### src/rtl/mem_port_arb_pkg.sv
// -----------------------------------------------------------------------------
// mem_port_arb_pkg
// Shared types and defaults for the two-requester Mem port arbiter.
//   arb_state_t : arbiter FSM states (IDLE, ACCESS, DONE)
//   req_id_t    : requester id, 0 = req0, 1 = req1
//   ADDR_W_DEF / DATA_W_DEF : default widths matching the Mem block
// -----------------------------------------------------------------------------
package mem_port_arb_pkg;

  localparam int ADDR_W_DEF = 2;
  localparam int DATA_W_DEF = 2;

  typedef enum logic [1:0] {
    IDLE   = 2'd0,
    ACCESS = 2'd1,
    DONE   = 2'd2
  } arb_state_t;

  typedef logic req_id_t;

endpackage

### src/rtl/rr_arb2.sv
// -----------------------------------------------------------------------------
// rr_arb2
// Two-way arbiter. Combinational one-hot grant from {valid1, valid0}; the
// round-robin pointer moves to favour the other requester on a done strobe.
// Build option: MEM_PORT_ARB_FIXED_PRIO_EN selects fixed priority (req0 wins,
// no pointer).
// Ports:
//   clk      in   system clock
//   rst      in   synchronous active-high reset (pointer favours req0)
//   valid    in   [1:0] request valids, bit n = requester n
//   done_stb in   access finished this cycle
//   done_id  in   requester that owned the finished access
//   grant    out  [1:0] one-hot grant (all zero when nothing is valid)
// -----------------------------------------------------------------------------
module rr_arb2
  import mem_port_arb_pkg::*;
(
  input  logic       clk,
  input  logic       rst,
  input  logic [1:0] valid,
  input  logic       done_stb,
  input  req_id_t    done_id,
  output logic [1:0] grant
);

`ifdef MEM_PORT_ARB_FIXED_PRIO_EN

  always_comb begin
    grant = 2'b00;
    if (valid[0])      grant = 2'b01;
    else if (valid[1]) grant = 2'b10;
  end

  // Pointer inputs have no meaning in fixed-priority mode.
  logic unused_rr;
  assign unused_rr = ^{clk, rst, done_stb, done_id};

`else

  // 0 favours req0, 1 favours req1.
  req_id_t ptr;

  always_ff @(posedge clk) begin
    if (rst)           ptr <= 1'b0;
    else if (done_stb) ptr <= ~done_id;
  end

  always_comb begin
    grant = 2'b00;
    case (valid)
      2'b01:   grant = 2'b01;
      2'b10:   grant = 2'b10;
      2'b11:   grant = ptr ? 2'b10 : 2'b01;
      default: grant = 2'b00;
    endcase
  end

`endif

endmodule

### src/rtl/mem_port_arbiter.sv
// -----------------------------------------------------------------------------
// mem_port_arbiter
// Shares the single-port Mem block between two requesters. A winning request
// is latched in IDLE, drives the memory for exactly one ACCESS cycle, and
// completes with a done pulse (plus read data) in DONE. mem_load stays 1 at
// all times except the ACCESS cycle of a write.
// Build option: MEM_PORT_ARB_FIXED_PRIO_EN (fixed priority, see rr_arb2).
//
//   state  | meaning
//   -------+------------------------------------------------------------
//   IDLE   | sample valids, pulse winner's ready, latch its request
//   ACCESS | drive Mem from the latch; capture read data at cycle end
//   DONE   | pulse winner's done with rdata; advance round-robin pointer
//
// Ports:
//   clk, rst                 clock, synchronous active-high reset
//   reqN_valid/load/addr/wdata  request from requester N (load 1 = read)
//   reqN_ready               one-cycle accept pulse
//   reqN_done                one-cycle completion pulse
//   reqN_rdata               read data, valid while reqN_done is high
//   mem_address/mem_val/mem_load  to Mem
//   mem_loaded_stored        read data from Mem
// -----------------------------------------------------------------------------
module mem_port_arbiter
  import mem_port_arb_pkg::*;
#(
  parameter int ADDR_W = ADDR_W_DEF,
  parameter int DATA_W = DATA_W_DEF
) (
  input  logic              clk,
  input  logic              rst,

  input  logic              req0_valid,
  input  logic              req0_load,
  input  logic [ADDR_W-1:0] req0_addr,
  input  logic [DATA_W-1:0] req0_wdata,
  output logic              req0_ready,
  output logic              req0_done,
  output logic [DATA_W-1:0] req0_rdata,

  input  logic              req1_valid,
  input  logic              req1_load,
  input  logic [ADDR_W-1:0] req1_addr,
  input  logic [DATA_W-1:0] req1_wdata,
  output logic              req1_ready,
  output logic              req1_done,
  output logic [DATA_W-1:0] req1_rdata,

  output logic [ADDR_W-1:0] mem_address,
  output logic [DATA_W-1:0] mem_val,
  output logic              mem_load,
  input  logic [DATA_W-1:0] mem_loaded_stored
);

  arb_state_t        state, next_state;
  logic [1:0]        grant;
  logic              accept;
  logic              ready0_c, ready1_c, done0_c, done1_c;

  logic              lat_load;
  logic [ADDR_W-1:0] lat_addr;
  logic [DATA_W-1:0] lat_wdata;
  req_id_t           lat_id;
  logic [DATA_W-1:0] rdata_q;

  rr_arb2 u_arb (
    .clk      (clk),
    .rst      (rst),
    .valid    ({req1_valid, req0_valid}),
    .done_stb (state == DONE),
    .done_id  (lat_id),
    .grant    (grant)
  );

  always_ff @(posedge clk) begin
    if (rst) state <= IDLE;
    else     state <= next_state;
  end

  always_comb begin
    next_state = state;
    accept     = 1'b0;
    ready0_c   = 1'b0;
    ready1_c   = 1'b0;
    done0_c    = 1'b0;
    done1_c    = 1'b0;
    mem_load   = 1'b1;
    case (state)
      IDLE: begin
        if (|grant) begin
          accept     = 1'b1;
          ready0_c   = grant[0];
          ready1_c   = grant[1];
          next_state = ACCESS;
        end
      end
      ACCESS: begin
        mem_load   = lat_load;
        next_state = DONE;
      end
      DONE: begin
        done0_c    = (lat_id == 1'b0);
        done1_c    = (lat_id == 1'b1);
        next_state = IDLE;
      end
      default: next_state = IDLE;
    endcase
  end

  // Handshakes are suppressed while rst is high so a reset cycle never
  // reports an accept or a completion that is about to be discarded.
  assign req0_ready = ready0_c & ~rst;
  assign req1_ready = ready1_c & ~rst;
  assign req0_done  = done0_c & ~rst;
  assign req1_done  = done1_c & ~rst;

  always_ff @(posedge clk) begin
    if (rst) begin
      lat_load  <= 1'b1;
      lat_addr  <= '0;
      lat_wdata <= '0;
      lat_id    <= 1'b0;
      rdata_q   <= '0;
    end else begin
      if (accept) begin
        lat_id    <= grant[1];
        lat_load  <= grant[1] ? req1_load  : req0_load;
        lat_addr  <= grant[1] ? req1_addr  : req0_addr;
        lat_wdata <= grant[1] ? req1_wdata : req0_wdata;
      end
      // Writes leave rdata_q alone so it keeps the last read value.
      if ((state == ACCESS) && lat_load)
        rdata_q <= mem_loaded_stored;
    end
  end

  // The latch itself drives the address/data pins, so they only change on
  // an accept and otherwise hold their last value.
  assign mem_address = lat_addr;
  assign mem_val     = lat_wdata;

  assign req0_rdata = req0_done ? rdata_q : '0;
  assign req1_rdata = req1_done ? rdata_q : '0;

endmodule

### config.mk
export PLATFORM = ihp-sg13g2
export DESIGN_NAME = mem_port_arbiter
export DESIGN_NICKNAME = d
export VERILOG_FILES = /design/src/rtl/mem_port_arb_pkg.sv /design/src/rtl/rr_arb2.sv /design/src/rtl/mem_port_arbiter.sv
export SDC_FILE = /design/constraint.sdc
export NUM_CORES = 1
export LEC_CHECK = 0
export ABC_AREA = 0
export BUFFER_PORTS_ARGS = -buffer_cell sg13g2_buf_2
export CELL_PAD_IN_SITES_DETAIL_PLACEMENT = 1
export CELL_PAD_IN_SITES_GLOBAL_PLACEMENT = 2
export CORE_AREA = 30 30 93 96
export CTS_CLUSTER_DIAMETER = 60
export DETAILED_ROUTE_END_ITERATION = 10
export DIE_AREA = 0 0 123 126
export PLACE_DENSITY = 0.84
export SLEW_MARGIN = 20
export SYNTH_ARGS = -nofsm -noshare
export SYNTH_HDL_FRONTEND = slang
export SYNTH_SLANG_ARGS = --single-unit
### constraint.sdc
create_clock -name clk -period 1.25 [get_ports clk]
set_clock_uncertainty 0.05 [all_clocks]
set_input_delay 0.125 -clock clk [delete_from_list [all_inputs] [get_ports clk]]
set_output_delay 0.125 -clock clk [all_outputs]
set_load 0.1 [all_outputs]
==> results of run 1 <==
[worst max-delay path, delay by kind of cell, from the launching register on]
family	cells	cell delay, ns
simple gates	3	0.43
flops	1	0.21
buf+inv	1	0.16
[area by class of cell]
type	instances	area [um2]	area share (%)
Clock buffer	3	27.2	1.83
Clock inverter	1	5.44	0.367
Inverter	3	16.3	1.10
Multi-Input combinational cell	54	528	35.6
Sequential cell	11	539	36.3
Tie cell	11	79.8	5.38
Timing Repair Buffer	29	288	19.4
[routing by layer]
metal / global-route usage, % / vias up / part of all wire (%)
Metal1: - / 320 / -
Metal5: 0 / - / 0
Metal4: 0 / 0 / 0.85
Metal3: 4.86 / 4 / 50
Metal2: 5.83 / 245 / 49
[where the power goes]
| group | internal, mW | switching, mW | total (mW) |
|---|---|---|---|
| registers | 0.510 | 0.0142 | 0.524 |
| clock network | 0.0505 | 0.0770 | 0.128 |
| logic | 0.0545 | 0.137 | 0.192 |
[how the worst min path moves through the flow]
stage,cells past startpoint,slack (ns),end
final,3,0.08,rdata_q[1]$_SDFFE_PP0P_
after global routing,3,0.08,rdata_q[1]$_SDFFE_PP0P_
after CTS,3,0.07,rdata_q[1]$_SDFFE_PP0P_
after detailed placement,2,0.24,mem_val[0]$_SDFFE_PP0P_
after global placement,2,0.24,mem_val[1]$_SDFFE_PP0P_
after floorplan,1,0.13,rdata_q[0]$_SDFFE_PP0P_
[per-stage QoR]
step | hold WS [ns] | area (um2) | util (%)
CTS | 0.0746 | 1460 | 36.3
global placement | 0.242 | 1420 | 35.4
floorplan | 0.128 | 1170 | -
global route | 0.0785 | 1480 | 37.0
finish | 0.0818 | 1480 | 37.0
detailed placement | 0.243 | 1420 | 35.4
[kinds of logic after synthesis]
| kind of cell | Yosys count | share of synthesized area, % |
|---|---|---|
| other | 1 | 0.674 |
| buffers and inverters | 4 | 2.86 |
| AO/OA/AOI/OAI | 14 | 13.1 |
| flip-flops | 11 | 50.0 |
| AND/OR/NAND/NOR | 40 | 33.3 |
[cells in the mapped netlist]
| library cell | number |
|---|---|
| nand3_1 | 2 |
| nand3b_1 | 4 |
| a221oi_1 | 1 |
| buf_4 | 1 |
| nor2b_1 | 2 |
| nand2b_1 | 4 |
| a22oi_1 | 5 |
| nor3_1 | 3 |
| nand2_1 | 9 |
| and3_1 | 1 |
| o21ai_1 | 5 |
| dfrbpq_1 | 11 |
| nor2_1 | 6 |
| tiehi | 1 |
| inv_1 | 3 |
| nand2b_2 | 1 |
| a21oi_1 | 3 |
| and2_1 | 8 |
[state kept, by name, indices dropped and copies added (netlist names)]
register,flops
lat_load,1
lat_id,1
state,2
mem_address,2
rdata_q,2
u_arb.ptr,1
mem_val,2
[what timing repair did]
item | 4_1_cts | 5_1_grt
pin swaps | 0 | 0
setup buffers | 0 | 0
gates resized for setup | 1 | 5
setup endpoints to repair | 1 | 5
==> impl_metrics.ini, run 1 <==
[outcome]
status = finished clean

[detailed_routing]
wl_per_cell_um = 26.1
drt_iter0_drc = 23
route.detailed.drc = 0
routed_wirelength_um = 2930
drt-metal2-wl_um = 1440
antenna_left = 0
wl_metal3_um = 1460
via_count = 569
wl_metal4_um = 25
drt-pass1-iter-count = 4
via_per_inst = 5.08

[place]
numPortBuffers = 28
dp_slack_ns = 0.209
post-dp-hpwl_um = 2520
gp_congestion = 0.541
dp_cells = 108

[synth]
yosysSeqAreaShare_pct = 50.0
synth.distinct_cells = 18
yosysTopAreaCellShare_pct = 50.0
synthTopCellsByArea = dfrbpq_1 50%, and2_1 6.7%, nand2_1 6.1%
syn_inst = 70
syn-mean-instance-area_um2 = 15.4
synth_seq_cells = 11
netlist_area_mm2 = 0.00108
synth_area_leader_cell = dfrbpq_1
yosys_warnings = 1

[worst_setup_path]
start_kind = flip-flop
cp_max_fo = 4
crit_path_top_delay_cell = dfrbpq_1
crit_start = state[0]$_SDFFE_PP0P_
slowest_delay_ns = 0.21
worstSetupPathType = reg -> out
crit_end = req0_rdata[1]
arrival_ns = 0.97
worstPathRequired_ns = 1.08
crit_chain = nand2b_2 -> nor3_2 -> and2_2 -> buf_4
r2r_slack_ns = 0.32
timing.rr.end = lat_load$_SDFFE_PP1P_
r2r-start = state[1]$_SDFFE_PP0P_
worstRegToRegCells = 4
end_kind = output pin

[clock_network]
cts.path.max_buffers = 2
clk_pin_slew_ns = 0.07
cts-root-buf = buf_2
cts_tree = built
clock-sinks = 11
cts_buffers = 3
postCtsHoldBufs = 0
htree_levels = 1
insertion_delay_ns = 0.17

[timing]
period_minus_slack_ns = 1.14
final_max_slew_viol_count = 0
fin_setup_tns_ns = 0
fin_crit_sh_pct = 91.4
relSlewSlack_pct = 91.2
fmax_mhz = 875
rsz0062_at_grt = false
final.setup.worst_slack_ns = 0.108
tightestPinTransition_ns = 0.219
finalSetupViolCount = 0
hold_viol = 0
drv_fanout = 0

[pwr]
total_power_mw = 0.844
p_per_area_mw_per_mm2 = 569
irDropWorstVdd_uv = 3870
leakagePower_nw = 152

[floorplan]
die_area_mm2 = 0.0155
initial_utilization_pct = 26.9
num_io_pins = 29
core.rowCount = 17
tapCellCount = 0
dieHeight_um = 126
fp.dieW_um = 123
core_area_mm2 = 0.00401

[layout]
layoutNonFillerInstCount = 112
final_common_cell = buf_2
final_cell_mix = 26 x buf_2, 11 x dfrbpq_1, 11 x tiehi
final.fill_count = 309
syn_to_final_growth_pct = 37.7
nNetsFinal = 129
drive_gt1_share_pct = 34.8
antenna_cells = 0

[hold_path]
hold_path_class = in -> reg
hp-start = mem_loaded_stored[1]

[grt]
grt_pass1_vias = 653
antenna_found_initial = 0
track_usage_pct = 2.65
grt_max_degree = 9
grt_overflow = 0
grt_pass1_wl_um = 4360

[job]
drv_cap = 0
(Power assumes the default switching activity.)
==> run 2, diff against run 1 <==
--- a/config.mk
+++ b/config.mk
@@ -6,14 +6,14 @@
 export NUM_CORES = 1
 export LEC_CHECK = 0
 export ABC_AREA = 0
-export BUFFER_PORTS_ARGS = -buffer_cell sg13g2_buf_2
 export CELL_PAD_IN_SITES_DETAIL_PLACEMENT = 1
 export CELL_PAD_IN_SITES_GLOBAL_PLACEMENT = 2
 export CORE_AREA = 30 30 93 96
 export CTS_CLUSTER_DIAMETER = 60
 export DETAILED_ROUTE_END_ITERATION = 10
 export DIE_AREA = 0 0 123 126
-export PLACE_DENSITY = 0.84
+export DONT_BUFFER_PORTS = 1
+export PLACE_DENSITY = 0.7
 export SLEW_MARGIN = 20
 export SYNTH_ARGS = -nofsm -noshare
 export SYNTH_HDL_FRONTEND = slang
==> constraint.sdc (replaced) <==
create_clock -name clk -period 1.25 [get_ports clk]
set_clock_uncertainty 0.05 [all_clocks]
set_input_delay 0.1875 -clock clk [delete_from_list [all_inputs] [get_ports clk]]
set_output_delay 0.1875 -clock clk [all_outputs]
set_load 0.1 [all_outputs]
==> impl_metrics.ini, run 2 (synthesized netlist as in run 1, its figures left out) <==
[outcome]
status = finished clean

[floorplan]
dieHeight_um = 126
core_area_mm2 = 0.00401
tapCellCount = 0
initial_utilization_pct = 26.9
fp.dieW_um = 123
num_io_pins = 29
core.rowCount = 17
die_area_mm2 = 0.0155

[worst_setup_path]
end_kind = output pin
worstPathRequired_ns = 1.01
arrival_ns = 0.93
cp_max_fo = 7
r2r_slack_ns = 0.32
start_kind = flip-flop
worstSetupPathType = reg -> out
worstRegToRegCells = 4

[timing]
hold_viol = 0
tightestPinTransition_ns = 0.225
period_minus_slack_ns = 1.17
final_max_slew_viol_count = 0
drv_fanout = 0
finalSetupViolCount = 0
rsz0062_at_grt = false
relSlewSlack_pct = 91.0
final.setup.worst_slack_ns = 0.0835
fin_crit_sh_pct = 93.3
fmax_mhz = 857
holdWs_ns = 0.0109

[grt]
track_usage_pct = 2.70
antenna_found_initial = 0
grt_max_degree = 10
grt_pass1_vias = 586
grt_pass1_wl_um = 4360
grt_overflow = 0

[place]
post-dp-hpwl_um = 2540
dp_slack_ns = 0.221
postPlaceCellArea_mm2 = 0.00144
gp_congestion = 0.524
numPortBuffers = 0

[detailed_routing]
wl_per_cell_um = 30.4
via_count = 551
drt-pass1-iter-count = 4
wl_metal4_um = 67
drt_iter0_drc = 27
wl_metal3_um = 1340
via_per_inst = 5.62
drt-metal2-wl_um = 1570
antenna_left = 0
route.detailed.drc = 0
routed_wirelength_um = 2980

[job]
drv_cap = 0

[clock_network]
cts_tree = built
cts_buffers = 3
insertion_delay_ns = 0.17
cts.path.max_buffers = 2
htree_levels = 1
clock-sinks = 11
clk_pin_slew_ns = 0.07
cts-root-buf = buf_2

[pwr]
total_power_mw = 0.834
p_per_area_mw_per_mm2 = 548
irDropWorstVdd_uv = 1940
leakagePower_nw = 158

[layout]
drive_gt1_share_pct = 26.5
antenna_cells = 0
design_area_mm2 = 0.00152
final_cell_mix = 11 x dfrbpq_1, 11 x tiehi, 9 x nand2_1
syn_to_final_growth_pct = 41.2
nNetsFinal = 115
post-route-util_pct = 38.0

[hold_path]
whs_path_depth = 1
hold_path_class = in -> reg
## run 2: cell count changes in the layout (fill, tap and decap cells not counted), sizes merged
cell,change
buf,-16
dlygate4sd3,+2
## run 2: critical path, stage by stage, from the launching register on
cell and delay (ns):
dfrbpq_1 0.21, nand2b_2 0.13, and2_2 0.15, and2_1 0.10
buf_4 0.16
## run 2: repair_timing
item / CTS / global route
hold buffers: 0 / 2
endpoints found under the setup margin: 0 / 7
gates resized for setup: 0 / 3
setup buffers: 0 / 0
hold endpoints to repair: 0 / 1
## run 2: layout make-up
| type | count | area (um2) |
|---|---|---|
| clock buffers | 3 | 27.2 |
| clock inverters | 1 | 5.44 |
| fillers | 286 | 2490 |
| inverters | 3 | 16.3 |
| multi-input cells | 54 | 537 |
| flip-flops and latches | 11 | 539 |
| tie cells | 11 | 79.8 |
| repair buffers | 15 | 318 |
## run 2: worst paths after layout
check	start	endpoint
hold reg to reg	mem_val[0]$_SDFFE_PP0P_	mem_val[0]$_SDFFE_PP0P_
hold / removal	rst	rdata_q[1]$_SDFFE_PP0P_
setup reg to reg	state[1]$_SDFFE_PP0P_	lat_load$_SDFFE_PP1P_
setup / recovery	u_arb.ptr$_SDFFE_PP0P_	req1_ready
## run 2: where the power goes
| group | switching [mW] | internal [mW] | total, mW |
|---|---|---|---|
| sequential | 0.0144 | 0.510 | 0.525 |
| combinational | 0.132 | 0.0490 | 0.181 |
| clock | 0.0780 | 0.0505 | 0.129 |
## run 2: through the flow
stage          TNS (ns)  instances
2_1_floorplan     -1.06         80
3_3_place_gp          0         92
3_5_place_dp          0         92
4_1_cts               0         96
5_1_grt               0         98
6_report              0         98
## run 2: layer usage
layer   global-route usage (%)  part of all wire (%)  vias to the layer above
Metal3                    4.41                    45                       11
Metal2                    6.66                    53                      247
Metal4                       0                   2.2                        0
Metal5                       0                     0                        -
Metal1                       -                     -                      293
